==> config.mk <==
export PLATFORM = ihp-sg13g2
export DESIGN_NAME = morse_sequencer
export DESIGN_NICKNAME = d
export VERILOG_FILES = /design/src/rtl/morse_pkg.sv /design/src/rtl/morse_fifo.sv /design/src/rtl/morse_sequencer.sv
export SDC_FILE = /design/constraint.sdc
export NUM_CORES = 1
export LEC_CHECK = 0
export BUFFER_PORTS_ARGS = -buffer_cell sg13g2_buf_2
export CORE_ASPECT_RATIO = 0.9
export CORE_MARGIN = 20
export CORE_UTILIZATION = 30
export DETAILED_ROUTE_END_ITERATION = 10
export HOLD_SLACK_MARGIN = 0.03
export SYNTH_ARGS = -nofsm -noshare
export SYNTH_HDL_FRONTEND = slang
export SYNTH_SLANG_ARGS = --single-unit
==> constraint.sdc <==
create_clock -name clk_i -period 1.8 [get_ports clk_i]
set_clock_uncertainty 0.2 [all_clocks]
set_input_delay 0.27 -clock clk_i [delete_from_list [all_inputs] [get_ports clk_i]]
set_output_delay 0.27 -clock clk_i [all_outputs]
set_load 0.05 [all_outputs]
==> src/rtl/morse_pkg.sv <==
// Shared encodings and ASCII constants for the Morse message sequencer.
package morse_pkg;

    localparam logic [2:0] ST_IDLE      = 3'd0;
    localparam logic [2:0] ST_SEND      = 3'd1;
    localparam logic [2:0] ST_WAIT_DONE = 3'd2;
    localparam logic [2:0] ST_CHAR_GAP  = 3'd3;
    localparam logic [2:0] ST_WORD_GAP  = 3'd4;

    typedef enum logic [2:0] {
        IDLE      = ST_IDLE,
        SEND      = ST_SEND,
        WAIT_DONE = ST_WAIT_DONE,
        CHAR_GAP  = ST_CHAR_GAP,
        WORD_GAP  = ST_WORD_GAP
    } state_t;

    localparam logic [7:0] ASCII_SPACE   = 8'h20;
    localparam logic [7:0] ASCII_LOWER_A = 8'h61;
    localparam logic [7:0] ASCII_LOWER_Z = 8'h7A;
    localparam logic [7:0] CASE_OFFSET   = 8'h20;

    function automatic logic [7:0] fold_case(input logic [7:0] c);
        if (c >= ASCII_LOWER_A && c <= ASCII_LOWER_Z)
            return c - CASE_OFFSET;
        return c;
    endfunction

endpackage

==> src/rtl/morse_fifo.sv <==
// Single-clock show-ahead byte FIFO; rdata is always the current head.
module morse_fifo
    import morse_pkg::*;
#(
    parameter int FIFO_AW = 4
) (
    input  logic               clk,
    input  logic               rst,
    input  logic               push,
    input  logic               pop,
    input  logic [7:0]         wdata,
    output logic [7:0]         rdata,
    output logic [FIFO_AW:0]   count,
    output logic               full,
    output logic               empty
);

    localparam int DEPTH = 2 ** FIFO_AW;

    logic [7:0]         mem [DEPTH];
    logic [FIFO_AW-1:0] wr_ptr;
    logic [FIFO_AW-1:0] rd_ptr;
    logic               do_push;
    logic               do_pop;

    assign full    = (count == (FIFO_AW+1)'(DEPTH));
    assign empty   = (count == '0);
    assign do_push = push && !full;
    assign do_pop  = pop && !empty;
    assign rdata   = mem[rd_ptr];

    always_ff @(posedge clk) begin
        if (do_push)
            mem[wr_ptr] <= wdata;
    end

    always_ff @(posedge clk or posedge rst) begin
        if (rst) begin
            wr_ptr <= '0;
            rd_ptr <= '0;
            count  <= '0;
        end else begin
            if (do_push)
                wr_ptr <= wr_ptr + 1'b1;
            if (do_pop)
                rd_ptr <= rd_ptr + 1'b1;
            case ({do_push, do_pop})
                2'b10:   count <= count + 1'b1;
                2'b01:   count <= count - 1'b1;
                default: count <= count;
            endcase
        end
    end

endmodule

==> src/rtl/morse_sequencer.sv <==
// Queues ASCII bytes and paces them into morse_generator with Morse gap timing.
// Optional MORSE_SEQ_CASE_FOLD_EN folds lowercase to uppercase on the way out.
module morse_sequencer
    import morse_pkg::*;
#(
    parameter int MORSE_CYCLES   = 2,
    parameter int FIFO_AW        = 4,
    parameter int CHAR_GAP_UNITS = 3,
    parameter int WORD_GAP_UNITS = 7
) (
    input  logic               clk_i,
    input  logic               reset_i,
    input  logic [7:0]         data_i,
    input  logic               valid_i,
    output logic               ready_o,
    output logic [7:0]         gen_ascii_o,
    output logic               gen_en_o,
    input  logic               gen_done_i,
    output logic               busy_o,
    output logic [FIFO_AW:0]   fifo_count_o
);

    localparam int TW = $clog2(WORD_GAP_UNITS * MORSE_CYCLES) + 1;
    localparam logic [TW-1:0] CHAR_LOAD = TW'(CHAR_GAP_UNITS * MORSE_CYCLES - 1);
    // The char gap already elapsed before the space was popped, so only the remainder is added.
    localparam logic [TW-1:0] WORD_LOAD = TW'((WORD_GAP_UNITS - CHAR_GAP_UNITS) * MORSE_CYCLES - 1);

    state_t          state;
    logic [TW-1:0]   timer;
    logic [7:0]      head;
    logic [7:0]      head_out;
    logic            full;
    logic            empty;
    logic            push;
    logic            pop;

    assign ready_o = !full;
    assign push    = valid_i && ready_o;
    assign pop     = (state == IDLE) && !empty;
    assign busy_o  = (state != IDLE) || !empty;

`ifdef MORSE_SEQ_CASE_FOLD_EN
    assign head_out = fold_case(head);
`else
    assign head_out = head;
`endif

    morse_fifo #(.FIFO_AW(FIFO_AW)) u_fifo (
        .clk   (clk_i),
        .rst   (reset_i),
        .push  (push),
        .pop   (pop),
        .wdata (data_i),
        .rdata (head),
        .count (fifo_count_o),
        .full  (full),
        .empty (empty)
    );

    always_ff @(posedge clk_i or posedge reset_i) begin
        if (reset_i) begin
            state       <= IDLE;
            timer       <= '0;
            gen_ascii_o <= '0;
            gen_en_o    <= 1'b0;
        end else begin
            case (state)
                IDLE: begin
                    if (!empty) begin
                        if (head == ASCII_SPACE) begin
                            timer <= WORD_LOAD;
                            state <= WORD_GAP;
                        end else begin
                            gen_ascii_o <= head_out;
                            gen_en_o    <= 1'b1;
                            state       <= SEND;
                        end
                    end
                end
                SEND: begin
                    gen_en_o <= 1'b0;
                    state    <= WAIT_DONE;
                end
                WAIT_DONE: begin
                    if (gen_done_i) begin
                        timer <= CHAR_LOAD;
                        state <= CHAR_GAP;
                    end
                end
                CHAR_GAP, WORD_GAP: begin
                    if (timer == '0)
                        state <= IDLE;
                    else
                        timer <= timer - 1'b1;
                end
                default: state <= IDLE;
            endcase
        end
    end

endmodule

==> Yosys cells after proc, flatten, opt, wreduce, memory -nomap -nowiden <==
Memory sizes are Yosys's and may differ from the RTL's.
Index checks and enable logic that the tools add are counted.
Widths: inputs -> output; s select.
{ "totals": {"ramBits": 128, "register_bits": 30, "memories": 1, "in_bits": 12, "out_inout_bits": 16, "elab_cells": 64} }
{ "op_classes": {"n_eq_ne": 14, "n_bitwise": 2, "n_reduce_logical": 19, "n_addsub": 5, "muxes": 16} }
{ "mem_list": {"columns": ["name", "depth", "word_bits", "read_ports", "rd_ports_with_merged_regs", "write_ports", "line", "rtl"], "rows": [
  ["u_fifo.mem", 16, 8, 1, 0, 1, "morse_fifo.sv:20", "logic [7:0] mem [DEPTH];"]
]} }
{ "ops": {"columns": ["op", "count"], "rows": [
  ["$mux 5", 4],
  ["$pmux 5 s3", 1],
  ["$mux 3", 4],
  ["$pmux 3 s4", 1],
  ["$logic_not 5->1", 2],
  ["$ne 2x2->1 const B", 5],
  ["$pmux 5 s2", 1],
  ["$sub 5x1->5 const B", 2],
  ["$reduce_and 3->1", 3],
  ["$add 4x1->4 const B", 2],
  ["$eq 8x6->1 const B", 1],
  ["$eq 3x2->1 const B", 2],
  ["$reduce_bool 3->1", 2],
  ["$add 5x1->5 const B", 1],
  ["$eq 5x5->1 const B", 1],
  ["$reduce_and 5->1", 1],
  ["$logic_and 1x1->1", 4],
  ["$mux 1", 4],
  ["$reduce_bool 2->1", 2],
  ["$eq 3x1->1 const B", 1],
  ["$eq 3x3->1 const B", 1],
  ["$logic_not 3->1", 1],
  ["$eq 2x1->1 const B", 1],
  ["$eq 2x2->1 const B", 1],
  ["6 further kinds", 8]
]} }

==> Depth between registers and ports, before layout <==
Gate-level depths: netlist (run 1).
{ "logic_depth": {"depth_word": 6, "mapped_depth": 10, "mapped_depth_nobuf": 7} }

==> Cells and area by module <==
Synthesis (run 1) repeated with hierarchy kept, for this count alone.
{ "hier_totals": {"hier_cells": 561, "area_unflattened_um2": 14178.9} }
{ "by_module_without_submodules": {"columns": ["module", "cells_per_inst", "area_each_um2", "seq_area_each_um2", "instances"], "rows": [
  ["morse_fifo", 466, 12562.3, 6907.4, 1],
  ["morse_sequencer", 95, 1616.6, 832.8, 1]
]} }

==> Worst setup path before layout (run 1) <==
Ideal clock, no wire load.
{ "synth_timing": {"kind": "reg2reg", "start": "register u_fifo.count[0]", "end": "memory u_fifo.mem[12][0]", "n_path_buf": 3, "setup_ps": 122, "t_required_ps": 1478, "path_slack_ps": -202, "synth_period_minus_slack_ps": 2002, "path_stages_with_launch": 10, "arrival_time_ps": 1680, "cell_sequence": "dfrbpq_1 > buf_2 > nor4_1 > nand2_1 > and2_1 > buf_2 > nand3_1 > nand2b_1 > buf_2 > mux2_1"} }
{ "synth_between": {"elab_chain_len": 6} }
{ "synth_lines": {"columns": ["item", "line", "rtl"], "rows": [
  ["start: declaration", "morse_fifo.sv:13", "output logic [FIFO_AW:0] count,"],
  ["start signal: assignment", "morse_fifo.sv:48", "2'b10: count <= count + 1'b1;"],
  ["start signal: assignment", "morse_fifo.sv:49", "2'b01: count <= count - 1'b1;"],
  ["start signal: assignment", "morse_fifo.sv:50", "default: count <= count;"],
  ["$eq 5x5->1 *", "morse_fifo.sv:26", "assign full = (count == (FIFO_AW+1)'(DEPTH));"],
  ["$logic_not 1->1 *", "morse_sequencer.sv:37", "assign ready_o = !full;"],
  ["via ready_o", "morse_sequencer.sv:15", "output logic ready_o,"],
  ["$logic_and 1x1->1", "morse_sequencer.sv:38", "assign push = valid_i && ready_o;"],
  ["$logic_and 1x1->1 *", "morse_fifo.sv:28", "assign do_push = push && !full;"],
  ["$mux 1 *", "morse_fifo.sv:33", "if (do_push)"],
  ["$mux 1 (implied by the code) *", "morse_fifo.sv:34", "mem[wr_ptr] <= wdata;"],
  ["end: declaration", "morse_fifo.sv:20", null]
]} }
Mark *: on every way through the listed nets, which the timed path passes. The rest lies on a longest branch.

==> Worst setup path in the final report (run 1) <==
{ "layout_timing": {"start": "register u_fifo.rd_ptr[2]", "end": "register timer[1]"} }
{ "layout_between": {"elab_chain_len": 4} }
{ "layout_lines": {"columns": ["item", "line", "rtl"], "rows": [
  ["start: declaration", "morse_fifo.sv:22", "logic [FIFO_AW-1:0] rd_ptr;"],
  ["start signal: assignment", "morse_fifo.sv:46", "rd_ptr <= rd_ptr + 1'b1;"],
  ["$mem_v2 16x8", null, null],
  ["$eq 8x6->1", "morse_sequencer.sv:70", "if (head == ASCII_SPACE) begin"],
  ["$ne 2x1->1 (no line)", null, null],
  ["$reduce_and 5->1 (no line)", null, null],
  ["end signal: assignment", "morse_sequencer.sv:94", "timer <= timer - 1'b1;"],
  ["end: declaration", "morse_sequencer.sv:29", "logic [TW-1:0] timer;"]
]} }
Every way passes these cells.
A chain may end at the register's enable or synchronous reset.

==> results.json, run 1 <==
{
  "top_layer": "Metal4",
  "final_area_sq_um": 17800,
  "place_area_sq_um": 15700,
  "hold_violations": 0,
  "grt.total_usage": 0.0521,
  "grt_max_degree": 17,
  "cp_slowest_stage_delay_ns": 0.23,
  "critPathArrivalTime_ns": 1.90,
  "outcome": "finished with violations",
  "switching_share": 0.240,
  "synth_seq_cells": 158,
  "cp_top_family": "compound AO/OA/AOI/OAI gates",
  "io_pins": 28,
  "dpl.hpwl_um": 18700,
  "pwr-share-clk": 0.234,
  "synth-main-ff-cell": "dfrbpq_1",
  "hold_path_class": "in -> reg",
  "crit_fanout": 7,
  "layout_common_cells": "154 x dfrbpq_1, 135 x mux2_1, 128 x tiehi",
  "dr_wl_metal4_um": 490,
  "synth_warnings": 1,
  "p_switching_uw": 3930,
  "clk_pin_slew_ns": 0.03,
  "fp.dieW_um": 270,
  "clk_latency_ns": 0.38,
  "cp_common_cell": "a221oi_1",
  "drv_cap": 0,
  "regToRegStartpoint": "u_fifo.rd_ptr[2]$_DFFE_PP0P_",
  "reg2reg_to": "timer[1]$_DFFE_PP0P_",
  "dp_cells": 805,
  "hold_depth": 3,
  "r2r_setup_slack_ns": -0.04,
  "setup_viol": 8,
  "drtIter0Drc": 174,
  "port_buffers": 27,
  "synth-compound-area-share": 0.0403,
  "postLayoutCoreUtil": 0.379,
  "finalNonFillerCells": 881,
  "worst_slack_ns": -0.0443,
  "grt_overflow": 0,
  "die_h_um": 247,
  "gpl.final_weighted_congestion": 0.469,
  "max_freq_mhz": 542,
  "netlist_area_sq_um": 14300,
  "p_int_uw": 12500,
  "slew_viol_final": 0,
  "power.share.combinational": 0.295,
  "crit_chain": "buf_4 > and2_2 > a221oi_1 > o21ai_1 > a221oi_1 > buf_2 > buf_1 > and3_2 > mux2_1",
  "worst_slew_pin_slew_ns": 0.253,
  "synth.avg_cell_area_sq_um": 23.0,
  "htree_levels": 5,
  "drc": 0,
  "cts_root_buffer": "buf_8",
  "crit_required_ns": 1.86,
  "routed_wl_um": 26100,
  "avgViaCountPerCell": 5.87,
  "grt_first_pass_wirelength_um": 39400,
  "tapCellCount": 0,
  "whs_ns": 0.0630,
  "worst-path-buf-inv": 3,
  "cpMaxStageDelayCell": "dfrbpq_1",
  "whs_endpoint": "u_fifo.mem[13][0]$_DFFE_PP_",
  "wl_metal3_um": 12700,
  "cts-buffers-inserted": 49,
  "final_common_cell": "dfrbpq_1",
  "wire_per_inst_um": 29.6,
  "vdd_ir_drop_max_mv": 9.79,
  "worstSetupPathType": "reg -> reg",
  "antenna_cells": 0,
  "synth_comb_area_leader": "multiplexers",
  "power_density_nw_per_um2": 923,
  "yosys.area_share.simple": 0.0975,
  "coreArea_sq_um": 46800,
  "finalCritPeriodShare": 1.02,
  "slew-limit-headroom": 0.899,
  "rsz0062_at_grt": "true",
  "startpoint_type": "flop",
  "seq_power_share": 0.471,
  "violations": "max-fanout violations, negative setup slack",
  "power.total_uw": 16400,
  "antenna_found_initial": 0,
  "area_growth_pct": 24.4,
  "drive_gt1_frac": 0.180,
  "wl_metal2_um": 12900,
  "rows": 54,
  "ant_nets": 0,
  "clock-sinks": 158,
  "hold_start": "data_i[0]",
  "synthCells": 621,
  "max-clock-path-buffers": 3,
  "vias": 5175,
  "endpoint_kind": "flop",
  "grt_pass1_vias": 5551,
  "num-nets-final": 893,
  "p_leak_uw": 1.95,
  "synth_xor_area_frac": 0.0132,
  "yosysSeqAreaShare": 0.542,
  "start_util": 0.305,
  "dr.pass1.iters": 4,
  "r2r_cells": 9,
  "drv_fanout": 1,
  "muxShareOfSynthArea": 0.248,
  "design.die.area_sq_um": 66700,
  "synthDistinctLibCells": 38,
  "cts_tree": "built",
  "num-fill-cells": 2836,
  "fin_crit_ns": 1.84
}
## Yosys cell counts, types with 7 or more instances
master | count | area (sq um)
o21ai_1 | 25 | 227
buf_2 | 22 | 200
nor2_1 | 21 | 152
nand3_1 | 16 | 145
nand2b_1 | 19 | 172
dfrbpq_1 | 158 | 7740
nor2b_1 | 13 | 118
nor3_1 | 14 | 127
mux2_1 | 135 | 2450
a221oi_1 | 7 | 102
and2_1 | 14 | 127
buf_1 | 25 | 181
xnor2_1 | 10 | 145
nand2_1 | 32 | 232
mux4_1 | 27 | 1030
a21oi_1 | 15 | 136
buf_8 | 9 | 212
inv_1 | 11 | 59.9
## layout make-up
cell class | count | area (sq um) | share of cell area
inverter | 11 | 59.9 | 0.00337
clock inverter | 2 | 10.9 | 0.000613
timing repair buffer | 144 | 1710 | 0.0964
multi-input combinational | 389 | 5790 | 0.326
clock buffer | 49 | 1500 | 0.0847
sequential | 158 | 7750 | 0.436
tie | 128 | 929 | 0.0523
## what timing repair did
item / CTS / global route
hold buffers: 8 / 0
endpoints found under the setup margin: 10 / 48
pin swaps: 0 / 17
resized for setup: 3 / 39
endpoints found under the hold margin: 27 / 0
setup buffers: 0 / 18
## worst reg2reg max path, stage by stage (launching register included)
cell and delay [ns]:
dfrbpq_1 0.23, buf_4 0.14, and2_2 0.12, a221oi_1 0.20
o21ai_1 0.15, a221oi_1 0.17, buf_2 0.13, buf_1 0.07
and3_2 0.16, mux2_1 0.17
## registers in the layout, indices dropped and copies added (netlist names)
signal and flops:
gen_ascii_o 8, gen_en_o 1, state 3, timer 5, u_fifo.count 5, u_fifo.mem 128
u_fifo.rd_ptr 4, u_fifo.wr_ptr 4
## cells by family (layout without fill, tap and decap cells)
family	count (synthesis)	after routing
flops	158	158
buf+inv	73	206
mux	165	165
other cells	1	128
xor+xnor	13	13
compound gates	56	56
simple gates	155	155
## layer usage
layer   GRT usage  up-vias
Metal5          0        -
Metal4          0        0
Metal3     0.0933       75
Metal2      0.117     2351
Metal1          -     2749
## stage by stage
stage | worst slack, ns | TNS (ns)
after detailed placement | -0.0613 | -0.502
after CTS | 0.000978 | 0
after floorplan | 0.0361 | 0
final | -0.0443 | -0.187
after global placement | -0.0569 | -0.490
after global routing | -0.107 | -1.01
## power groups by stage
stage / combinational, uW / clock [uW] / sequential, uW
floorplan: 3340 / 0 / 7650
global placement: 4420 / 0 / 7730
detailed placement: 4480 / 0 / 7740
CTS: 4550 / 3870 / 7700
global route: 5230 / 4030 / 7850
finish: 4840 / 3830 / 7710
## how the worst max path moves through the flow
stage          slack, ns                          to  depth (start not counted)                    startpoint
2_1_floorplan       0.04        timer[1]$_DFFE_PP0P_                          9  u_fifo.rd_ptr[0]$_DFFE_PP0P_
3_3_place_gp       -0.06        timer[1]$_DFFE_PP0P_                          9  u_fifo.rd_ptr[2]$_DFFE_PP0P_
3_5_place_dp       -0.06        timer[1]$_DFFE_PP0P_                         11  u_fifo.rd_ptr[0]$_DFFE_PP0P_
4_1_cts            0.001  gen_ascii_o[3]$_DFFE_PP0P_                         10  u_fifo.rd_ptr[1]$_DFFE_PP0P_
5_1_grt            -0.11        timer[0]$_DFFE_PP0P_                         11  u_fifo.rd_ptr[0]$_DFFE_PP0P_
6_report           -0.04        timer[1]$_DFFE_PP0P_                          9  u_fifo.rd_ptr[2]$_DFFE_PP0P_
No activity file was read; power rests on OpenSTA's default activity.
==> inputs of run 2 (changes only) <==
--- a/config.mk
+++ b/config.mk
@@ -5,6 +5,7 @@
 export SDC_FILE = /design/constraint.sdc
 export NUM_CORES = 1
 export LEC_CHECK = 0
+export ABC_AREA = 1
 export BUFFER_PORTS_ARGS = -buffer_cell sg13g2_buf_2
 export CORE_ASPECT_RATIO = 0.9
 export CORE_MARGIN = 20
@@ -13,4 +14,5 @@
 export HOLD_SLACK_MARGIN = 0.03
 export SYNTH_ARGS = -nofsm -noshare
 export SYNTH_HDL_FRONTEND = slang
+export SYNTH_HIERARCHICAL = 1
 export SYNTH_SLANG_ARGS = --single-unit
==> results.json, run 2 <==
{
  "regArea_sq_um": 7740,
  "power_density_nw_per_um2": 953,
  "wl_metal3_um": 13700,
  "vdd_ir_drop_max_mv": 24.7,
  "avgViaCountPerCell": 5.64,
  "vias": 6612,
  "grt_overflow": 0,
  "synth-main-ff-cell": "dfrbpq_1",
  "r2r_cells": 14,
  "regToRegStartpoint": "u_fifo/rd_ptr[0]$_DFFE_PP0P_",
  "synthDistinctLibCells": 31,
  "tapCellCount": 0,
  "r2r_setup_slack_ns": -0.14,
  "synthTopCellsByCount": "185 x nand2_1, 166 x o21ai_1, 158 x dfrbpq_1, 47 x inv_1, 45 x nor2_1",
  "num-fill-cells": 2831,
  "drtIter0Drc": 291,
  "hold_path_class": "in -> reg",
  "yosys.area.top_type": "dfrbpq_1",
  "setup_viol": 16,
  "multi_input_area_sq_um": 5590,
  "yosysTopAreaCellShare": 0.553,
  "dr_wl_metal4_um": 782,
  "synth_seq_cells": 158,
  "dpl.hpwl_um": 22300,
  "cp-endpoint": "gen_ascii_o[1]$_DFFE_PP0P_",
  "layout_common_cells": "170 x nand2_1, 166 x o21ai_1, 156 x dfrbpq_1",
  "dr.pass1.iters": 4,
  "clk_pin_slew_ns": 0.02,
  "dp_slack_ns": -0.245,
  "clk_latency_ns": 0.37,
  "cts_root_buffer": "buf_8",
  "cpMaxStageDelayCell": "a221oi_1",
  "violations": "max-fanout violations, negative setup slack",
  "reg2reg_to": "gen_ascii_o[1]$_DFFE_PP0P_",
  "start_util": 0.308,
  "clock-sinks": 158,
  "max-clock-path-buffers": 3,
  "grt_pass1_vias": 6779,
  "finalCritPeriodShare": 1.08,
  "drive_gt1_frac": 0.179,
  "gpl.final_weighted_congestion": 0.518,
  "drc": 0,
  "yosysSeqAreaShare": 0.553,
  "htree_levels": 5,
  "worst_slew_pin_slew_ns": 0.294,
  "slew-limit-headroom": 0.883,
  "max_freq_mhz": 516,
  "rsz0062_at_grt": "true",
  "cp_slowest_stage_delay_ns": 0.23,
  "num-nets-final": 1184,
  "fp.dieW_um": 268,
  "largest_register": "u_fifo/mem",
  "area_growth_pct": 28.3,
  "startpoint": "u_fifo/rd_ptr[0]$_DFFE_PP0P_",
  "wl_metal2_um": 14900,
  "netlist_area_sq_um": 14000,
  "grt.total_usage": 0.0590,
  "routed_wl_um": 29400,
  "coreArea_sq_um": 45500,
  "p_leak_uw": 1.83,
  "cts-buffers-inserted": 49,
  "design.die.area_sq_um": 65600,
  "endpoint_kind": "flop",
  "antenna_found_initial": 0,
  "worstSetupPathType": "reg -> reg",
  "final_common_cell": "nand2_1",
  "largest_register_ffs": 128,
  "drv_fanout": 1,
  "synthTopCellsByArea": "dfrbpq_1 55%, o21ai_1 11%, nand2_1 9.6%, nand3_1 2.8%, a21oi_1 2.5%",
  "drv_cap": 0,
  "outcome": "finished with violations",
  "slew_viol_final": 0,
  "startpoint_type": "flop",
  "synth.avg_cell_area_sq_um": 16.1,
  "power.total_uw": 17100,
  "grt_max_degree": 17,
  "port_buffers": 27,
  "crit_required_ns": 1.85,
  "synth_warnings": 4,
  "wire_per_inst_um": 25.1,
  "yosysMostFrequentCell": "nand2_1",
  "die_h_um": 245,
  "io_pins": 28,
  "largestRegisters": "u_fifo/mem x128, gen_ascii_o x8",
  "worst_slack_ns": -0.139,
  "critPathArrivalTime_ns": 1.99,
  "fin_crit_ns": 1.94,
  "ant_nets": 0,
  "rows": 53,
  "cts_tree": "built",
  "grt_first_pass_wirelength_um": 45400,
  "cp_common_cell": "nand2_2",
  "antenna_cells": 0,
  "crit_chain": "nor2_2 > buf_8 > buf_16 > a221oi_1 > a21oi_1 > o21ai_1 > o21ai_1 > inv_1 > nand2_2 > nor2_2 > nand2_2 > nand2_2 > buf_8 > mux2_2",
  "hold_violations": 0,
  "synthCells": 871,
  "crit_fanout": 5
}
run 2: cell count changes after synthesis, sizes merged, moves of 6 or more:
cell,change
nor2,+36
nor3,-8
and2,-14
buf,-15
nand2,+179
a221oi,+6
nand2b,+10
mux4,-27
a21oi,+24
nand3,+27
mux2,-129
inv,+41
o21ai,+141
a22oi,+8
run 2: worst min-delay path by stage:
stage,start,to,cells after the start
floorplan,timer[4]$_DFFE_PP0P_,timer[4]$_DFFE_PP0P_,1
global placement,timer[4]$_DFFE_PP0P_,timer[4]$_DFFE_PP0P_,1
detailed placement,timer[4]$_DFFE_PP0P_,timer[4]$_DFFE_PP0P_,1
CTS,gen_done_i,timer[4]$_DFFE_PP0P_,6
global route,gen_done_i,timer[4]$_DFFE_PP0P_,6
finish,gen_done_i,timer[4]$_DFFE_PP0P_,6
run 2: per-layer routing:
metal,global-route usage,vias up,share of wire
Metal1,-,3510,-
Metal2,0.137,2992,0.51
Metal3,0.102,110,0.47
Metal4,0,0,0.027
Metal5,0,-,0
run 2: cell type report:
| type | count | area share |
|---|---|---|
| clock inverters | 2 | 0.000607 |
| clock buffers | 49 | 0.0838 |
| tie cells | 128 | 0.0518 |
| flip-flops and latches | 158 | 0.431 |
| repair buffers | 170 | 0.104 |
| multi-input cells | 613 | 0.311 |
| inverters | 52 | 0.0173 |
run 2: kinds of logic (layout without fill, tap and decap cells):
| kind of cell | after synthesis | in the layout | synth area share |
|---|---|---|---|
| compound gates | 231 | 231 | 0.157 |
| other cells | 1 | 128 | 0.000519 |
| mux | 9 | 9 | 0.0121 |
| simple gates | 365 | 365 | 0.215 |
| flops | 158 | 158 | 0.553 |
| buf+inv | 99 | 273 | 0.0534 |
| xor+xnor | 8 | 8 | 0.00830 |
run 2: critical path, delay by kind of cell, from the launching register on:
family | cells | cell delay [ns]
AO/OA/AOI/OAI | 4 | 0.56
AND/OR/NAND/NOR | 5 | 0.33
multiplexers | 1 | 0.18
flip-flops | 1 | 0.22
buffers and inverters | 4 | 0.33
run 2: repair_timing:
action | CTS | global route
hold buffers | 9 | 0
endpoints found under the setup margin | 16 | 57
endpoints found under the hold margin | 12 | 0
pin swaps | 16 | 10
setup buffers | 19 | 6
resized for setup | 31 | 20
run 2: stage by stage:
| step | cells | area, sq um | hold WS [ns] | util | TNS (ns) |
|---|---|---|---|---|---|
| global placement | 1090 | 15800 | 0.0696 | 0.348 | -2.26 |
| global route | 1172 | 17900 | 0.0549 | 0.395 | -3.08 |
| CTS | 1168 | 17900 | 0.0301 | 0.392 | -0.499 |
| finish | 1172 | 17900 | 0.0487 | 0.395 | -1.30 |
| floorplan | 998 | 14900 | 0.0568 | - | 0 |
| detailed placement | 1090 | 15800 | 0.0777 | 0.348 | -2.85 |
run 2: report_power, final:
part,switching (uW),internal [uW],total (uW)
clock network,1170,2640,3810
registers,648,7000,7650
logic,3210,2440,5650
==> inputs of run 3 (changes only) <==
--- a/config.mk
+++ b/config.mk
@@ -12,6 +12,8 @@
 export CORE_UTILIZATION = 30
 export DETAILED_ROUTE_END_ITERATION = 10
 export HOLD_SLACK_MARGIN = 0.03
+export PLACE_DENSITY = 0.47
+export SLEW_MARGIN = 20
 export SYNTH_ARGS = -nofsm -noshare
 export SYNTH_HDL_FRONTEND = slang
 export SYNTH_HIERARCHICAL = 1
==> results.json, run 3 (synthesis gave the netlist of run 2 again) <==
{
  "outcome": "finished with violations",
  "violations": "max-fanout violations, negative setup slack",
  "worst_slew_pin_slew_ns": 0.299,
  "endpoint_kind": "flop",
  "clk_pin_slew_ns": 0.03,
  "num-nets-final": 1195,
  "avgViaCountPerCell": 5.49,
  "clk_latency_ns": 0.37,
  "antenna_found_initial": 0,
  "grt.total_usage": 0.0616,
  "power.share.combinational": 0.323,
  "largest_register": "u_fifo/mem",
  "postLayoutCoreUtil": 0.394,
  "tapCellCount": 0,
  "finalCritPeriodShare": 1.09,
  "drv_cap": 0,
  "cpMaxStageDelayCell": "dfrbpq_2",
  "drive_gt1_frac": 0.184,
  "crit_required_ns": 1.85,
  "port_buffers": 27,
  "r2r_setup_slack_ns": -0.17,
  "max-clock-path-buffers": 3,
  "switching_share": 0.294,
  "top_layer": "Metal4",
  "final_common_cell": "nand2_1",
  "rsz0062_at_grt": "true",
  "hold_violations": 0,
  "slew-limit-headroom": 0.881,
  "layout_common_cells": "175 x nand2_1, 166 x o21ai_1, 157 x dfrbpq_1",
  "p_switching_uw": 4960,
  "regToRegStartpoint": "u_fifo/rd_ptr[0]$_DFFE_PP0P_",
  "grt_first_pass_wirelength_um": 46300,
  "cts_tree": "built",
  "seq_power_share": 0.450,
  "finalNonFillerCells": 1183,
  "grt_overflow": 0,
  "grt_max_degree": 17,
  "startpoint_type": "flop",
  "wl_metal3_um": 14800,
  "largestRegisters": "u_fifo/mem x128, gen_ascii_o x8",
  "cts_root_buffer": "buf_8",
  "wl_metal2_um": 15000,
  "p_leak_uw": 1.82,
  "pwr-share-clk": 0.227,
  "vdd_ir_drop_max_mv": 25.5,
  "setup_viol": 16,
  "critPathArrivalTime_ns": 2.02,
  "htree_levels": 5,
  "hold_start": "gen_done_i",
  "vias": 6493,
  "rows": 53,
  "die_h_um": 245,
  "area_growth_pct": 28.2,
  "crit_fanout": 7,
  "start_util": 0.308,
  "cts-buffers-inserted": 49,
  "p_int_uw": 11900,
  "coreArea_sq_um": 45500,
  "fp.dieW_um": 268,
  "max_freq_mhz": 507,
  "dpl.hpwl_um": 23000,
  "io_pins": 28,
  "ant_nets": 0,
  "routed_wl_um": 30100,
  "drc": 0,
  "cp_common_cell": "nor2_2",
  "dr_wl_metal4_um": 277,
  "slew_viol_final": 0,
  "gpl.final_weighted_congestion": 0.508,
  "worstSetupPathType": "reg -> reg",
  "crit_chain": "nor2_2 > buf_8 > a221oi_1 > a21oi_1 > o21ai_1 > o21ai_1 > buf_1 > nor2_2 > nand2_2 > nor2_2 > nor2_2 > nor2_2 > buf_2 > nand3_1 > nand2_1",
  "design.die.area_sq_um": 65600,
  "startpoint": "u_fifo/rd_ptr[0]$_DFFE_PP0P_",
  "dr.pass1.iters": 4,
  "num-fill-cells": 2909,
  "wire_per_inst_um": 25.4,
  "power_density_nw_per_um2": 942,
  "drtIter0Drc": 297,
  "hold_path_class": "in -> reg",
  "antenna_cells": 0,
  "fin_crit_ns": 1.97,
  "multi_input_area_sq_um": 5580,
  "cp_slowest_stage_delay_ns": 0.24,
  "largest_register_ffs": 128,
  "dp_cells": 1110,
  "regArea_sq_um": 7740,
  "grt_pass1_vias": 6808,
  "worst_slack_ns": -0.170,
  "drv_fanout": 1,
  "clock-sinks": 158
}
-- run 3: repair_timing --
item,4_1_cts,5_1_grt
resized for setup,30,16
setup buffers,2,10
endpoints found under the hold margin,22,1
pin swaps,13,23
hold buffers,9,1
endpoints found under the setup margin,16,52
-- run 3: layout make-up --
| class | instances | area share |
|---|---|---|
| Clock buffer | 49 | 0.0838 |
| Sequential cell | 158 | 0.432 |
| Timing Repair Buffer | 181 | 0.104 |
| Clock inverter | 2 | 0.000607 |
| Multi-Input combinational cell | 613 | 0.311 |
| Inverter | 52 | 0.0171 |
| Tie cell | 128 | 0.0518 |
-- run 3: power by group through the flow --
stage	clock network (uW)	logic (uW)	registers, uW
6_report	3840	5460	7610
4_1_cts	3890	5370	7620
2_1_floorplan	0	3120	7640
3_3_place_gp	0	5120	7650
5_1_grt	4060	6110	7740
3_5_place_dp	0	5140	7650
-- run 3: worst max-delay path, delay by kind of cell (launching register included) --
family          cells  cell delay [ns]
flops               1             0.24
simple gates        8             0.53
buf+inv             3             0.30
compound gates      4             0.57
-- run 3: final timing paths --
check | end | cells past startpoint
max in group asynchronous | gen_ascii_o[5]$_DFFE_PP0P_ | 4
max reg2reg | timer[1]$_DFFE_PP0P_ | 15
min reg2reg | timer[4]$_DFFE_PP0P_ | 1
min in group asynchronous | timer[0]$_DFFE_PP0P_ | 3
max | timer[1]$_DFFE_PP0P_ | 15
min | timer[4]$_DFFE_PP0P_ | 6
-- run 3: per-stage QoR --
step / power (uW) / instance area [sq um] / hold WS, ns / setup WS, ns / TNS, ns
floorplan: 10800 / 14900 / 0.0568 / 0.0587 / 0
global placement: 12800 / 16000 / 0.0689 / -0.297 / -3.74
detailed placement: 12800 / 16000 / 0.0701 / -0.329 / -4.44
CTS: 16900 / 17800 / 0.0374 / -0.193 / -1.95
global route: 17900 / 17900 / 0.0508 / -0.340 / -4.62
finish: 16900 / 17900 / 0.0554 / -0.170 / -1.93
-- run 3: metal layers --
metal / vias to the layer above / global-route usage
Metal3: 48 / 0.112
Metal5: - / 0
Metal2: 2921 / 0.136
Metal1: 3524 / -
Metal4: 0 / 0
